File: src/rtl/alu_pkg.sv
// Shared opcode and state encodings for the iterative accumulator/data ALU.
package alu_pkg;

  localparam logic [2:0] OP_PASSA = 3'b000;
  localparam logic [2:0] OP_ADD   = 3'b001;
  localparam logic [2:0] OP_SUB   = 3'b010;
  localparam logic [2:0] OP_AND   = 3'b011;
  localparam logic [2:0] OP_XOR   = 3'b100;
  localparam logic [2:0] OP_ABS   = 3'b101;
  localparam logic [2:0] OP_MUL   = 3'b110;
  localparam logic [2:0] OP_PASSD = 3'b111;

  typedef enum logic {
    ST_IDLE = 1'b0,
    ST_MUL  = 1'b1
  } state_t;

endpackage

File: src/rtl/mul_iter.sv
// Unsigned shift-add multiplier: one multiplier bit per cycle, MUL_W cycles per product.
module mul_iter #(
  parameter int MUL_W = 4
) (
  input  logic               clk,
  input  logic               reset,
  input  logic               start,
  input  logic [MUL_W-1:0]   multiplicand,
  input  logic [MUL_W-1:0]   multiplier,
  output logic               done,
  output logic [2*MUL_W-1:0] product
);

  localparam int CW = (MUL_W > 1) ? $clog2(MUL_W) : 1;
  localparam logic [CW-1:0] LAST = CW'(MUL_W - 1);

  logic               busy_reg;
  logic [CW-1:0]      count_reg;
  logic [2*MUL_W-1:0] mcand_reg;
  logic [MUL_W-1:0]   mplier_reg;
  logic [2*MUL_W-1:0] prod_reg;
  logic [2*MUL_W-1:0] prod_next;

  // The final partial sum is exposed combinationally so the owner can
  // register it on the same edge that retires the last iteration.
  always_comb begin
    prod_next = prod_reg;
    if (mplier_reg[0]) begin
      prod_next = prod_reg + mcand_reg;
    end
  end

  assign done    = busy_reg && (count_reg == LAST);
  assign product = prod_next;

  always_ff @(posedge clk) begin
    if (reset) begin
      busy_reg   <= 1'b0;
      count_reg  <= '0;
      mcand_reg  <= '0;
      mplier_reg <= '0;
      prod_reg   <= '0;
    end else if (start) begin
      busy_reg   <= 1'b1;
      count_reg  <= '0;
      mcand_reg  <= {{MUL_W{1'b0}}, multiplicand};
      mplier_reg <= multiplier;
      prod_reg   <= '0;
    end else if (busy_reg) begin
      prod_reg   <= prod_next;
      mcand_reg  <= mcand_reg << 1;
      mplier_reg <= mplier_reg >> 1;
      count_reg  <= count_reg + CW'(1);
      if (done) begin
        busy_reg <= 1'b0;
      end
    end
  end

endmodule

File: src/rtl/alu_iter.sv
// Accumulator/data ALU with valid/ready input, registered result and flags,
// and a stalling iterative multiply on the lower half-width operands.
module alu_iter
  import alu_pkg::*;
#(
  parameter int WIDTH = 8
) (
  input  logic             clk,
  input  logic             reset,
  input  logic             in_valid,
  output logic             in_ready,
  input  logic [2:0]       opcode,
  input  logic [WIDTH-1:0] data,
  input  logic [WIDTH-1:0] accum,
  output logic             out_valid,
  output logic [WIDTH-1:0] alu_out,
  output logic             zero,
  output logic             carry,
  output logic             overflow
);

  localparam int MUL_W = WIDTH / 2;

  state_t           state_reg, state_next;
  logic             accept;
  logic             mul_start;
  logic             mul_done;
  logic [WIDTH-1:0] mul_product;

  logic [WIDTH:0]   sum_full;
  logic [WIDTH-1:0] diff;
  logic [WIDTH-1:0] neg_a;
  logic [WIDTH-1:0] op_result;
  logic             op_carry;
  logic             op_ovf;

  logic             load_next;
  logic [WIDTH-1:0] result_next;
  logic             carry_next;
  logic             ovf_next;

  logic             out_valid_reg;
  logic [WIDTH-1:0] alu_out_reg;
  logic             zero_reg;
  logic             carry_reg;
  logic             overflow_reg;

  assign in_ready  = (state_reg == ST_IDLE) & ~reset;
  assign accept    = in_valid & in_ready;
  assign mul_start = accept && (opcode == OP_MUL);

  mul_iter #(
    .MUL_W(MUL_W)
  ) u_mul (
    .clk          (clk),
    .reset        (reset),
    .start        (mul_start),
    .multiplicand (accum[MUL_W-1:0]),
    .multiplier   (data[MUL_W-1:0]),
    .done         (mul_done),
    .product      (mul_product)
  );

  assign sum_full = {1'b0, accum} + {1'b0, data};
  assign diff     = accum - data;
  assign neg_a    = '0 - accum;

  always_comb begin
    op_result = '0;
    op_carry  = 1'b0;
    op_ovf    = 1'b0;
    case (opcode)
      OP_PASSA: op_result = accum;
      OP_ADD: begin
        op_result = sum_full[WIDTH-1:0];
        op_carry  = sum_full[WIDTH];
        op_ovf    = (accum[WIDTH-1] == data[WIDTH-1]) &&
                    (sum_full[WIDTH-1] != accum[WIDTH-1]);
      end
      OP_SUB: begin
        op_result = diff;
        op_carry  = accum < data;
        op_ovf    = (accum[WIDTH-1] != data[WIDTH-1]) &&
                    (diff[WIDTH-1] != accum[WIDTH-1]);
      end
      OP_AND: op_result = accum & data;
      OP_XOR: op_result = accum ^ data;
      // Negating the most-negative value wraps back to itself; that case
      // is the only one where the negated value still has its sign bit set.
      OP_ABS: begin
        op_result = accum[WIDTH-1] ? neg_a : accum;
        op_ovf    = accum[WIDTH-1] & neg_a[WIDTH-1];
      end
      OP_PASSD: op_result = data;
      default:  op_result = '0;
    endcase
  end

  always_comb begin
    state_next  = state_reg;
    load_next   = 1'b0;
    result_next = op_result;
    carry_next  = op_carry;
    ovf_next    = op_ovf;
    case (state_reg)
      ST_IDLE: begin
        if (mul_start) begin
          state_next = ST_MUL;
        end else if (accept) begin
          load_next = 1'b1;
        end
      end
      ST_MUL: begin
        if (mul_done) begin
          state_next  = ST_IDLE;
          load_next   = 1'b1;
          result_next = mul_product;
          carry_next  = 1'b0;
          ovf_next    = 1'b0;
        end
      end
      default: state_next = ST_IDLE;
    endcase
  end

  always_ff @(posedge clk) begin
    if (reset) begin
      state_reg     <= ST_IDLE;
      out_valid_reg <= 1'b0;
      alu_out_reg   <= '0;
      zero_reg      <= 1'b0;
      carry_reg     <= 1'b0;
      overflow_reg  <= 1'b0;
    end else begin
      state_reg     <= state_next;
      out_valid_reg <= load_next;
      if (load_next) begin
        alu_out_reg  <= result_next;
        zero_reg     <= (result_next == '0);
        carry_reg    <= carry_next;
        overflow_reg <= ovf_next;
      end
    end
  end

  assign out_valid = out_valid_reg;
  assign alu_out   = alu_out_reg;
  assign zero      = zero_reg;
  assign carry     = carry_reg;
  assign overflow  = overflow_reg;

endmodule

File: config.mk
export PLATFORM = asap7
export DESIGN_NAME = alu_iter
export DESIGN_NICKNAME = d
export VERILOG_FILES = /design/src/rtl/alu_pkg.sv /design/src/rtl/mul_iter.sv /design/src/rtl/alu_iter.sv
export SDC_FILE = /design/constraint.sdc
export NUM_CORES = 1
export LEC_CHECK = 0
export BUFFER_PORTS_ARGS = -buffer_cell BUFx2_ASAP7_75t_R
export CAP_MARGIN = 20
export CORE_ASPECT_RATIO = 0.75
export CORE_MARGIN = 1
export CORE_UTILIZATION = 35
export CORNER = BC
export DETAILED_ROUTE_END_ITERATION = 7
export PLACE_DENSITY = 0.65
export SLEW_MARGIN = 20
export SYNTH_ARGS = -nofsm -noshare
export SYNTH_HDL_FRONTEND = slang
export SYNTH_SLANG_ARGS = --single-unit
File: constraint.sdc
# times in ps, capacitances in fF
create_clock -name clk -period 440 [get_ports clk]
set_input_delay 44 -clock clk [delete_from_list [all_inputs] [get_ports clk]]
set_output_delay 44 -clock clk [all_outputs]
set_load 1 [all_outputs]
== Word level (Yosys, flattened, before mapping) ==
Cells that the tools add are included.

* Logic and storage cells: 69
* Input port bits: 22
* Register bits: 36
* Output and inout port bits: 13

* Add/sub/neg operators: 5
* Equal/unequal tests: 12
* Mux-type cells: 24
* Order comparisons: 1
* Reductions and logical operators: 8
* Bitwise logic cells: 7

{| class="wikitable"
|+ Operators with widths
! kind !! count
|-
| case mux 8 bit (7 select lines) || 1
|-
| two-way mux 8 bit || 4
|-
| two-way mux 4 bit || 4
|-
| == test 3 bit (second input constant) || 4
|-
| two-way mux 1 bit || 11
|-
| adder 8 x 8 -> 9 bit || 1
|-
| adder 8 bit || 1
|-
| AND 8 bit || 1
|-
| zero test 8 bit || 1
|-
| < comparator 8 bit || 1
|-
| subtractor 1 x 8 -> 8 bit (first input constant) || 1
|-
| subtractor 8 bit || 1
|-
| bitwise XOR 8 bit || 1
|-
| == test 3 x 2 -> 1 bit (second input constant) || 2
|-
| case mux 1 bit (2 select lines) || 3
|-
| logical AND 1 bit || 4
|-
| AND 1 bit || 3
|-
| == test 3 x 1 -> 1 bit (second input constant) || 1
|-
| zero test 3 bit || 1
|-
| inequality test 1 bit || 3
|-
| case mux 1 bit (3 select lines) || 1
|-
| adder 2 x 1 -> 2 bit (second input constant) || 1
|-
| == test 2 bit (second input constant) || 1
|-
| inverter 1 bit || 2
|-
| other kinds (3) || 3
|}

== Longest topological paths before layout ==
Gate-level depths: netlist (run 1).

* Word-level depth: 6
* Mapped depth: 13
* Gate-level depth less buffers: 12

== Cells and area by module ==
Synthesis (run 1) repeated with hierarchy kept, for this count alone.

* Cells, all modules: 504
* Area total of the unflattened synthesis: 58.466 um^2

{| class="wikitable"
|+ Modules (own cells, without submodules)
! module !! cells an instance !! area an instance (um^2) !! seq. area each (um^2) !! times used
|-
| alu_iter || 294 || 33.213 || 3.791 || 1
|-
| mul_iter || 210 || 25.253 || 6.707 || 1
|}

== Worst setup path after synthesis (run 1) ==
OpenSTA, ideal clock, no wires.

* Kind: in2reg
* Start: input accum[0]
* End: register zero_reg, in the netlist zero
* Arrival: 295.1 ps
* Stages: 12
* Buffers on the path: 1
* Setup time: 10.2 ps
* Required time: 429.8 ps
* Path slack: 134.7 ps
* Cell sequence: BUFx4f > AND2x2 > FAx1 > INVx1 > FAx1 > XNOR2x2 > OA211x2 > OA211x2 > AO32x1 > AND5x1 > OA211x2 > OA211x2

* Cells in the longest elaborated chain, start to end: 6
* Elaborated cells between the ends (all ways): 10
* Classes of those cells: 3 x add/sub; 4 x mux; 2 x bitwise; 1 x reduce/logical

{| class="wikitable"
|+ RTL lines
! element !! RTL line !! source
|-
| start, declared || alu_iter.sv:14 || <nowiki>input logic [WIDTH-1:0] accum,</nowiki>
|-
| subtractor 1 x 8 -> 8 bit || alu_iter.sv:66 || <nowiki>assign neg_a = '0 - accum;</nowiki>
|-
| two-way mux 8 bit || alu_iter.sv:91 || <nowiki>op_result = accum[WIDTH-1] ? neg_a : accum;</nowiki>
|-
| case mux 8 bit (7 select lines) (*) || alu_iter.sv:72 || <nowiki>case (opcode)</nowiki>
|-
| two-way mux 8 bit || alu_iter.sv:114 || <nowiki>if (mul_done) begin</nowiki>
|-
| two-way mux 8 bit (*) || alu_iter.sv:105 || <nowiki>case (state_reg)</nowiki>
|-
| zero test 8 bit (*) || alu_iter.sv:139 || <nowiki>zero_reg <= (result_next == '0);</nowiki>
|-
| end signal, assigned || alu_iter.sv:139 ||
|-
| end, declared || alu_iter.sv:44 || <nowiki>logic zero_reg;</nowiki>
|}

Mark *: on every way between the ends. The rest lies on a longest branch, timed or not.
A chain may end at the register's enable or synchronous reset.

== Worst setup path after layout (run 1) ==
* Start: register u_mul.prod_reg[2]
* End: register zero_reg, in the netlist zero

* Cells in the longest elaborated chain, start to end: 5

{| class="wikitable"
|+ RTL lines
! element !! RTL line !! source
|-
| start, declared || mul_iter.sv:21 || <nowiki>logic [2*MUL_W-1:0] prod_reg;</nowiki>
|-
| start signal, assigned || mul_iter.sv:50 || <nowiki>prod_reg <= prod_next;</nowiki>
|-
| adder 8 bit || mul_iter.sv:29 || <nowiki>prod_next = prod_reg + mcand_reg;</nowiki>
|-
| two-way mux 8 bit (*) || mul_iter.sv:28 || <nowiki>if (mplier_reg[0]) begin</nowiki>
|-
| two-way mux 8 bit (*) || alu_iter.sv:114 ||
|-
| two-way mux 8 bit (*) || alu_iter.sv:105 ||
|-
| zero test 8 bit (*) || alu_iter.sv:139 ||
|}

Marks and branches as above.

==> reports/metrics.csv, run 1 <==
stage;metric;value;unit
run_status;status;complete, no violations;
detailed_routing;vias;4308;
run;cap_violations;0;
pwr;vdd_drop_max;0.00214;V
cts;root_buffer;BUFx4;
worst_hold_path;min_from;reset;
layout;multi_input_comb_area;38.8;µm²
layout;n_fill_cell;756;
cts;cts_resized;0;
timing;worst_slew_pin_slew;113;ps
detailed_routing;wl;1230;µm
layout;fin_nets;507;
worst_setup_path;start_kind;flip-flop;
worst_hold_path;hold_end;overflow;
placement;portBuffers;34;
pwr;p_leak;38.3;nW
worst_setup_path;crit_fanout;7;
layout;final_common_cell;INVx1;
worst_hold_path;worstHoldPathType;in -> reg;
cts;clock_sinks;36;
cts;hold_buffers;0;
detailed_routing;vias_per_cell;7.71;
logic_synthesis;syn_inst;474;
worst_setup_path;r2r_cells;11;
timing;timing.fmax;3.23;GHz
cts;tritoncts;done;
cts;clock_path_buffers;2;
worst_setup_path;crit_type;reg -> reg;
cts;cts_buffers;5;
timing;skew;2.36;ps
layout;final_core_util;38.0;%
layout;n_antenna_cell;0;
die;io_pins;35;
layout;regArea;10.5;µm²
detailed_routing;drc;0;
pwr;power_density;6240;mW/mm²
placement;place.gp.congestion;0.581;
worst_setup_path;crit_arrival;351;ps
worst_setup_path;r2r-start;u_mul.prod_reg[2];
detailed_routing;ant_nets;0;
die;rows;39;
global_routing;grt_pass1_wl;1930;µm
logic_synthesis;yosysSeqAreaShare;19.3;%
detailed_routing;wl_per_cell;2.20;µm
cts;ctsHtreeMaxLevel;2;
logic_synthesis;avgSynthCellArea;0.115;µm²
die;die_h;12.8;µm
worst_setup_path;required;482;ps
logic_synthesis;synth_fp_nets;501;
timing;fin_crit_sh;70.3;%
die;core_area;151;µm²
cts;clock_latency;43;ps
global_routing;grt_remaining_overflow;0;
layout;syn_to_final_growth;5.74;%
global_routing;grt_pass1_vias;3748;
detailed_routing;drtIter0Drc;115;
cts;path_clk_slew;18;ps
timing;slew_headroom;64.6;%
global_routing;grt_usage;7.12;%
worst_hold_path;whs_path_depth;2;
timing;drv_slew;0;
timing;period_minus_slack;310;ps
logic_synthesis;netlist_area;54.4;µm²
timing;setup_viol;0;
die;dieArea;210;µm²
die;dieWidth;16.4;µm
cts;post-cts-setup-buffer-count;0;
logic_synthesis;synth_warnings;1;
placement;hpwl;974;µm
timing;rsz0062_at_grt;no;
timing;finalHoldViolCount;0;
logic_synthesis;synth_seq_cells;36;
worst_setup_path;regToRegSetupSlack;130;ps
worst_setup_path;r2r-end;zero;
die;start_util;35.9;%
detailed_routing;first_pass_iters;4;
layout;final_cell_mix;INVx1 (50), NAND2x1 (36), AO21x1 (36), DFFHQNx1 (36), BUFx2 (35);
layout;drive_gt1_share;40.1;%
logic_synthesis;ys_types;41;
timing;finalSetupTns;0;ps
worst_setup_path;cp-end-kind;flip-flop;
global_routing;grt_max_degree;26;
-- synth_stat cells (all sizes together) --
master / count / area share [%]
AOI221: 5 / 1.9
MAJ: 13 / 3.1
AO22: 5 / 1.2
AO221: 6 / 1.6
XOR2: 8 / 2.4
FA: 5 / 1.9
OA31: 2 / 0.80
OA21: 21 / 3.9
DFFHQN: 36 / 19
NOR2: 15 / 2.4
AOI21: 13 / 2.8
BUF: 36 / 5.3
AO211: 1 / 0.43
AO32: 4 / 0.86
XNOR2: 19 / 5.6
OA33: 1 / 0.27
OR4: 9 / 1.7
NOR3: 2 / 0.59
AND2: 33 / 5.3
OR2: 19 / 3.2
OAI21: 12 / 2.6
NAND2: 36 / 5.8
AND5: 1 / 0.21
OR5: 1 / 0.21
AOI22: 1 / 0.27
AO21: 36 / 5.8
OA222: 1 / 0.32
AND4: 5 / 0.94
AND3: 15 / 2.4
OR3: 29 / 4.7
AOI211: 3 / 0.97
OA211: 26 / 5.6
OA22: 2 / 0.54
AO33: 1 / 0.27
INV: 50 / 4.0
AO31: 2 / 0.86
-- area by class of cell --
class / count / area share, %
Multi-Input combinational cell: 352 / 67.5
Sequential cell: 36 / 18.3
Timing Repair Buffer: 35 / 4.46
Tap cell: 78 / 3.96
Inverter: 50 / 3.80
Clock buffer: 8 / 1.98
-- layer usage --
| metal | wire length, µm | GRT usage (%) |
|---|---|---|
| M3 | 477 | 11.1 |
| M7 | 0 | 0 |
| M6 | 0 | 0 |
| M2 | 558 | 20.2 |
| M4 | 180 | 3.06 |
| M5 | 13 | 0.845 |
-- critical path, cell delays in order (launching register included) --
cell and delay (ps):
DFFHQNx1 57, OA22x2 33, AOI22x1 14, FAx1 24, MAJx2 26, MAJx2 20, XOR2x2 19, NAND2x1 14
XNOR2x2 27, AO32x1 23, OA211x2 28, OA211x2 22
-- stage by stage --
| step | worst slack, ps | cell area (µm²) | power (mW) | cells | hold slack (ps) |
|---|---|---|---|---|---|
| CTS | 132 | 57.5 | 0.359 | 559 | 21.3 |
| floorplan | 135 | 54.4 | 0.237 | 474 | 39.1 |
| global route | 122 | 57.5 | 0.369 | 559 | 21.3 |
| detailed placement | 114 | 56.4 | 0.252 | 551 | 41.5 |
| finish | 130 | 57.5 | 0.359 | 559 | 21.4 |
| global placement | 117 | 56.4 | 0.251 | 551 | 40.9 |
-- worst max path at each step --
stage | from | end | slack, ps
finish | u_mul.prod_reg[2] | zero | 130
CTS | u_mul.prod_reg[2] | zero | 132
floorplan | accum[0] | zero | 135
global route | u_mul.prod_reg[2] | zero | 122
global placement | accum[0] | zero | 117
detailed placement | accum[0] | zero | 114
-- logic make-up (layout without fill, tap and decap cells) --
group | count (synthesis) | count (layout) | share of synthesized area (%)
AOI/OAI and AO/OA | 142 | 142 | 30.9
xor gates and xnor gates | 27 | 27 | 7.96
adders and majority gates | 18 | 18 | 5.01
DFF | 36 | 36 | 19.3
and+or+nand+nor | 165 | 165 | 27.5
buffers and inverters | 86 | 93 | 9.28
-- where the power goes --
| part | switching (mW) | internal, mW |
|---|---|---|
| clock | 0.0451 | 0.0657 |
| sequential | 0.00397 | 0.128 |
| combinational | 0.0600 | 0.0561 |
Note: power is estimated with default switching activity, not from simulation.
==> run 2: changes to the inputs <==
--- a/config.mk
+++ b/config.mk
@@ -12,7 +12,7 @@
 export CORE_UTILIZATION = 35
 export CORNER = BC
 export DETAILED_ROUTE_END_ITERATION = 7
-export PLACE_DENSITY = 0.65
+export PLACE_DENSITY = 0.67
 export SLEW_MARGIN = 20
 export SYNTH_ARGS = -nofsm -noshare
 export SYNTH_HDL_FRONTEND = slang
==> constraint.sdc (replaced) <==
# times in ps, capacitances in fF
create_clock -name clk -period 280 [get_ports clk]
set_input_delay 28 -clock clk [delete_from_list [all_inputs] [get_ports clk]]
set_output_delay 28 -clock clk [all_outputs]
set_load 1 [all_outputs]
==> reports/metrics.csv, run 2 (synthesis results as in run 1) <==
stage;metric;value;unit;change
run;cap_violations;0;;unchanged
die;start_util;35.9;%;unchanged
detailed_routing;drc;0;;unchanged
pwr;vdd_drop_max;0.00245;V;was 0.00214 V
layout;n_antenna_cell;0;;unchanged
pwr;power_density;9530;mW/mm²;was 6240 mW/mm²
die;die_h;12.8;µm;unchanged
cts;tritoncts;done;;unchanged
layout;final_cell_mix;INVx1 (50), BUFx3 (38), AO21x1 (36);;was INVx1 (50), NAND2x1 (36), AO21x1 (36), DFFHQNx1 (36), BUFx2 (35)
cts;clock_latency;43;ps;about the same
cts;clock_sinks;36;;unchanged
global_routing;grt_usage;7.56;%;was 7.12%
cts;clock_path_buffers;2;;unchanged
worst_hold_path;worstHoldPathType;in -> reg;;unchanged
cts;path_clk_slew;18;ps;about the same
cts;hold_buffers;0;;unchanged
timing;fin_crit_sh;99.5;%;was 70.3%
worst_setup_path;crit_chain;AO211x2, AOI22x1, FAx1, BUFx3, XNOR2x2, NOR2x1, XNOR2x2, AO32x1, AND5x1, OA211x2, OA211x2;;was OA22x2, AOI22x1, FAx1, MAJx2, MAJx2, XOR2x2, NAND2x1, XNOR2x2, AO32x1, OA211x2, OA211x2
timing;finalHoldViolCount;0;;unchanged
placement;pre_cts_ws;-7.71;ps;was 114 ps
global_routing;grt_pass1_wl;2020;µm;was 1930 µm
timing;setup_viol;0;;unchanged
placement;portBuffers;34;;unchanged
timing;skew;2.25;ps;was 2.36 ps
cts;ctsHtreeMaxLevel;2;;unchanged
die;io_pins;35;;unchanged
run_status;status;complete, no violations;;unchanged
detailed_routing;vias_per_cell;7.45;;was 7.71
worst_setup_path;crit_fanout;3;;was 7
timing;timing.fmax;3.59;GHz;was 3.23 GHz
worst_setup_path;required;316;ps;was 482 ps
placement;place.gp.congestion;0.581;;about the same
worst_setup_path;crit_path_max_incr_delay;46;ps;was 57 ps
global_routing;grt_remaining_overflow;0;;unchanged
global_routing;grt_pass1_vias;4060;;was 3748
timing;period_minus_slack;279;ps;was 310 ps
timing;worst_slack;1.26;ps;was 130 ps
detailed_routing;first_pass_iters;4;;unchanged
global_routing;grt_max_degree;18;;was 26
timing;worst_slew_pin_slew;106;ps;was 113 ps
cts;root_buffer;BUFx4;;unchanged
worst_setup_path;crit_arrival;314;ps;was 351 ps
detailed_routing;drtIter0Drc;117;;was 115
layout;final_common_cell;INVx1;;unchanged
die;dieArea;210;µm²;unchanged
pwr;p_leak;42.6;nW;was 38.3 nW
layout;syn_to_final_growth;12.1;%;was 5.74%
layout;fin_nets;545;;was 507
worst_setup_path;start_kind;flip-flop;;unchanged
die;core_area;151;µm²;unchanged
detailed_routing;wl_per_cell;2.15;µm;was 2.20 µm
die;rows;39;;unchanged
detailed_routing;wl;1280;µm;was 1230 µm
layout;drive_gt1_share;44.9;%;was 40.1%
timing;drv_slew;0;;unchanged
worst_setup_path;slowest_stage;DFFHQNx2;;was DFFHQNx1
detailed_routing;vias;4450;;was 4308
cts;cts_buffers;5;;unchanged
timing;slew_headroom;66.8;%;was 64.6%
timing;rsz0062_at_grt;yes;;was no
worst_setup_path;cp-end-kind;flip-flop;;unchanged
timing;hold_ws;10.7;ps;was 21.4 ps
detailed_routing;ant_nets;0;;unchanged
placement;hpwl;1030;µm;was 974 µm
cts;cts_resized;0;;unchanged
pwr;power;0.581;mW;was 0.359 mW
die;dieWidth;16.4;µm;unchanged
worst_setup_path;crit_type;reg -> reg;;unchanged
-- run 2: cell count changes in the layout (fill, tap and decap cells not counted), sizes merged --
cell,delta
BUF,+38
-- run 2: report_power, final --
| part | internal, mW | switching [mW] |
|---|---|---|
| clock network | 0.103 | 0.0726 |
| registers | 0.201 | 0.00406 |
| logic | 0.0996 | 0.0999 |
-- run 2: cell type report --
type                    count  area [µm²]
clock buffers               8        1.14
flip-flops and latches     36        10.5
multi-input cells         352        38.9
repair buffers             73        5.95
inverters                  50        2.19
fillers                   761        90.3
well taps                  78        2.27
-- run 2: final timing paths --
path                                         from          to  slack (ps)  depth (start not counted)
worst max-delay path            u_mul.prod_reg[1]        zero           1                         11
worst min-delay path                        reset    overflow          11                          3
worst max register to register  u_mul.prod_reg[1]        zero           1                         11
worst min register to register         alu_out[1]  alu_out[1]          42                          1
-- run 2: metrics by stage --
| stage | cell area [µm²] | TNS, ps | cells | util (%) |
|---|---|---|---|---|
| 3_5_place_dp | 59.7 | -7.71 | 588 | 39.5 |
| 4_1_cts | 61.0 | 0 | 598 | 40.4 |
| 2_1_floorplan | 54.5 | -10.7 | 474 | - |
| 3_3_place_gp | 59.7 | -6.81 | 588 | 39.5 |
| 5_1_grt | 60.9 | -8.93 | 597 | 40.3 |
| 6_report | 60.9 | 0 | 597 | 40.3 |
-- run 2: what timing repair did --
| item | CTS | global route |
|---|---|---|
| gates cloned | 0 | 0 |
| setup endpoints to repair | 1 | 3 |
| pin swaps | 1 | 2 |
| setup buffers | 2 | 0 |
-- run 2: worst max-delay path, delay by kind of cell (launching register included) --
family                   cells  cell delay, ps
AND/OR/NAND/NOR              2              36
XOR/XNOR                     2              48
AO/OA/AOI/OAI                5              97
flip-flops                   1              46
adder cells (fa/ha/maj)      1              25
buffers and inverters        1              19
-- run 2: layer usage --
| metal | part of all wire (%) | GRT usage [%] | vias up | wire, µm |
|---|---|---|---|---|
| M7 | 0 | 0 | - | 0 |
| M4 | 12 | 2.35 | 19 | 155 |
| M2 | 45 | 20.8 | 2404 | 576 |
| M3 | 41 | 12.6 | 298 | 527 |
| M5 | 1.7 | 1.47 | 0 | 22 |
| M1 | - | - | 1729 | - |
| M6 | 0 | 0 | 0 | 0 |
==> run 3: changes to the inputs <==
--- a/config.mk
+++ b/config.mk
@@ -5,6 +5,7 @@
 export SDC_FILE = /design/constraint.sdc
 export NUM_CORES = 1
 export LEC_CHECK = 0
+export ABC_AREA = 1
 export BUFFER_PORTS_ARGS = -buffer_cell BUFx2_ASAP7_75t_R
 export CAP_MARGIN = 20
 export CORE_ASPECT_RATIO = 0.75
==> reports/metrics.csv, run 3 <==
stage;metric;value;unit;change
run_status;status;complete, no violations;;unchanged
detailed_routing;maxUsedRoutingLayer;M5;;unchanged
cts;cts_buffers;5;;unchanged
timing;timing.fmax;3.76;GHz;was 3.59 GHz
detailed_routing;wl_per_cell;1.91;µm;was 2.15 µm
detailed_routing;wl_m3;536;µm;was 527 µm
worst_setup_path;critPathMostFrequentCell;AOI21x1;;
detailed_routing;m2_length;569;µm;was 576 µm
global_routing;grt_usage;6.85;%;was 7.56%
die;die_h;13.3;µm;was 12.8 µm
detailed_routing;vias_per_cell;6.79;;was 7.45
worst_setup_path;endpoint;zero;;unchanged
worst_setup_path;r2r-end;zero;;unchanged
pwr;power_density;9000;mW/mm²;was 9530 mW/mm²
die;rows;41;;was 39
worst_setup_path;crit_start;u_mul.prod_reg[1];;unchanged
worst_setup_path;r2r_cells;13;;was 11
layout;syn_to_final_growth;8.31;%;was 12.1%
layout;fin_nets;598;;was 545
cts;ctsHtreeMaxLevel;2;;unchanged
cts;tritoncts;done;;unchanged
cts;root_buffer;BUFx4;;unchanged
placement;portBuffers;34;;unchanged
worst_setup_path;crit_arrival;298;ps;was 314 ps
logic_synthesis;yosys.area.top_type;DFFHQNx1;;unchanged
layout;n_antenna_cell;0;;unchanged
worst_setup_path;crit_type;reg -> reg;;unchanged
timing;worst_slew_pin_slew;78.0;ps;was 106 ps
logic_synthesis;synth.most_common_cell;NOR2x1;;was INVx1
placement;place.gp.congestion;0.568;;was 0.581
global_routing;grt_pass1_vias;4030;;was 4060
logic_synthesis;yosysSeqAreaShare;17.7;%;was 19.3%
worst_setup_path;start_kind;flip-flop;;unchanged
worst_hold_path;worstHoldPathType;in -> reg;;unchanged
layout;drive_gt1_share;24.8;%;was 44.9%
layout;final_core_util;38.8;%;was 40.3%
detailed_routing;drtIter0Drc;68;;was 117
logic_synthesis;synth_fp_nets;569;;was 501
timing;finalSetupTns;0;ps;unchanged
logic_synthesis;ys.flop_type;DFFHQNx1;;unchanged
global_routing;grt_remaining_overflow;0;;unchanged
die;io_pins;35;;unchanged
logic_synthesis;synth_seq_cells;36;;unchanged
detailed_routing;drc;0;;unchanged
timing;drv_slew;0;;unchanged
worst_setup_path;cp_num_cells;13;;was 11
logic_synthesis;async_flop_share;0;%;unchanged
detailed_routing;wl;1250;µm;was 1280 µm
worst_setup_path;path_delay_family;compound AO/OA/AOI/OAI gates;;unchanged
worst_setup_path;cp_num_buf_inv;1;;unchanged
logic_synthesis;synthTopCellsByCount;NOR2x1 (80), NAND2x1 (79), INVx1 (77);;was INVx1 (50), AO21x1 (36), DFFHQNx1 (36), NAND2x1 (36), AND2x2 (33)
cts;clock_sinks;36;;unchanged
global_routing;grt_max_degree;20;;was 18
timing;fin_crit_sh;95.0;%;was 99.5%
cts;path_clk_slew;17;ps;was 18 ps
logic_synthesis;ys_types;36;;was 41
logic_synthesis;netlist_area;59.3;µm²;was 54.4 µm²
logic_synthesis;avgSynthCellArea;0.109;µm²;was 0.115 µm²
logic_synthesis;synth_top_area_share;17.7;%;was 19.3%
die;dieWidth;17.0;µm;was 16.4 µm
worst_setup_path;crit_fanout;5;;was 3
timing;finalHoldViolCount;0;;unchanged
logic_synthesis;synth_warnings;1;;unchanged
die;start_util;35.8;%;was 35.9%
layout;final_common_cell;NOR2x1;;was INVx1
placement;hpwl;1030;µm;about the same
detailed_routing;vias;4438;;was 4450
placement;dpl_cell_area;63.1;µm²;was 59.7 µm²
cts;clock_path_buffers;2;;unchanged
pwr;p_leak;40.2;nW;was 42.6 nW
detailed_routing;first_pass_iters;4;;unchanged
timing;rsz0062_at_grt;no;;was yes
logic_synthesis;yosys-top-cells-area;DFFHQNx1 (18%), NOR2x1 (12%), NAND2x1 (12%);;was DFFHQNx1 (19%), AO21x1 (5.8%), NAND2x1 (5.8%)
layout;fin_area;64.2;µm²;was 60.9 µm²
timing;slew_headroom;75.6;%;was 66.8%
timing;period_minus_slack;266;ps;was 279 ps
worst_setup_path;regToRegSetupSlack;14;ps;was 1 ps
timing;setup_viol;0;;unchanged
worst_setup_path;crit_path_max_incr_delay;55;ps;was 46 ps
worst_setup_path;r2r-start;u_mul.prod_reg[1];;unchanged
die;dieArea;226;µm²;was 210 µm²
cts;post-cts-setup-buffer-count;0;;was 2
worst_setup_path;cp-end-kind;flip-flop;;unchanged
worst_setup_path;required;312;ps;was 316 ps
worst_setup_path;slowest_stage;DFFHQNx2;;unchanged
run;cap_violations;0;;unchanged
global_routing;grt_pass1_wl;2010;µm;was 2020 µm
pwr;vdd_drop_max;0.00275;V;was 0.00245 V
logic_synthesis;syn_inst;542;;was 474
detailed_routing;wl_m4;130;µm;was 155 µm
layout;final_cell_mix;NOR2x1 (80), NAND2x1 (79), INVx1 (77), OAI21x1 (41), AOI21x1 (40);;was INVx1 (50), BUFx3 (38), AO21x1 (36)
cts;clock_latency;42;ps;was 43 ps
timing;skew;2.29;ps;was 2.25 ps
detailed_routing;ant_nets;0;;unchanged
worst_setup_path;crit_chain;NAND2x1, NAND2x1, OAI21x1, FAx1, INVx1, AOI211x1, OAI21x1, AOI21x1, NOR3x1, AOI21x1, NOR2x1, NAND3x1, AOI21x1;;was AO211x2, AOI22x1, FAx1, BUFx3, XNOR2x2, NOR2x1, XNOR2x2, AO32x1, AND5x1, OA211x2, OA211x2
die;core_area;166;µm²;was 151 µm²
==> run 3: changes by cell type in the layout (fill, tap and decap cells not counted), sizes merged, moves of 22 or more <==
cell   change
OR3       -27
AOI21     +27
OAI21     +29
NAND2     +46
NOR2      +68
OA211     -22
BUF       -25
INV       +32
==> run 3: timing repair <==
item / 4_1_cts / 5_1_grt
endpoints found under the setup margin: 0 / 1
hold buffers: 0 / 0
resized for setup: 0 / 1
==> run 3: worst min-delay path by stage <==
stage                           start  slack [ps]             endpoint  cells past startpoint
global placement    u_mul.prod_reg[7]          46    u_mul.prod_reg[7]                      1
floorplan                     data[0]          34  u_mul.mplier_reg[0]                      1
detailed placement  u_mul.prod_reg[7]          46    u_mul.prod_reg[7]                      1
finish                       accum[3]          13   u_mul.mcand_reg[3]                      2
CTS                          accum[3]          13   u_mul.mcand_reg[3]                      2
global route                 accum[3]          12   u_mul.mcand_reg[3]                      2
==> run 3: where the power goes <==
group | internal (mW) | leakage [nW] | switching (mW)
registers | 0.201 | 5.96 | 0.00412
logic | 0.0756 | 33.3 | 0.128
clock network | 0.0993 | 0.924 | 0.0703
total | 0.376 | 40.2 | 0.202
==> run 3: logic make-up (layout without fill, tap and decap cells) <==
kind of cell	after synthesis	in the layout	share of synthesized area (%)
xor+xnor	19	19	5.14
compound gates	145	145	27.6
fa+ha+maj	7	7	2.16
flops	36	36	17.7
buf+inv	108	138	10.1
simple gates	227	227	37.3
==> run 3: final cells by class <==
cell class / instances / area [µm²]
well taps: 82 / 2.39
inverters: 82 / 3.69
flip-flops and latches: 36 / 10.5
multi-input cells: 398 / 42.9
clock buffers: 8 / 1.09
repair buffers: 48 / 3.70
fillers: 802 / 101
==> run 3: through the flow <==
stage                     setup slack [ps]  hold WS [ps]  std cells  total power, mW
after floorplan                       17.5          33.6        542            0.385
after global placement                14.0          45.8        646            0.414
after detailed placement              12.7          46.1        646            0.416
after CTS                             12.8          12.9        654            0.580
after global routing                  1.52          12.2        654            0.594
final                                 13.9          12.8        654            0.578
==> run 3: metal layers <==
layer | GRT usage [%] | vias up
M7 | 0 | -
M6 | 0 | 0
M5 | 0.415 | 0
M4 | 2.23 | 18
M3 | 12.0 | 237
M2 | 18.9 | 2412
M1 | - | 1771
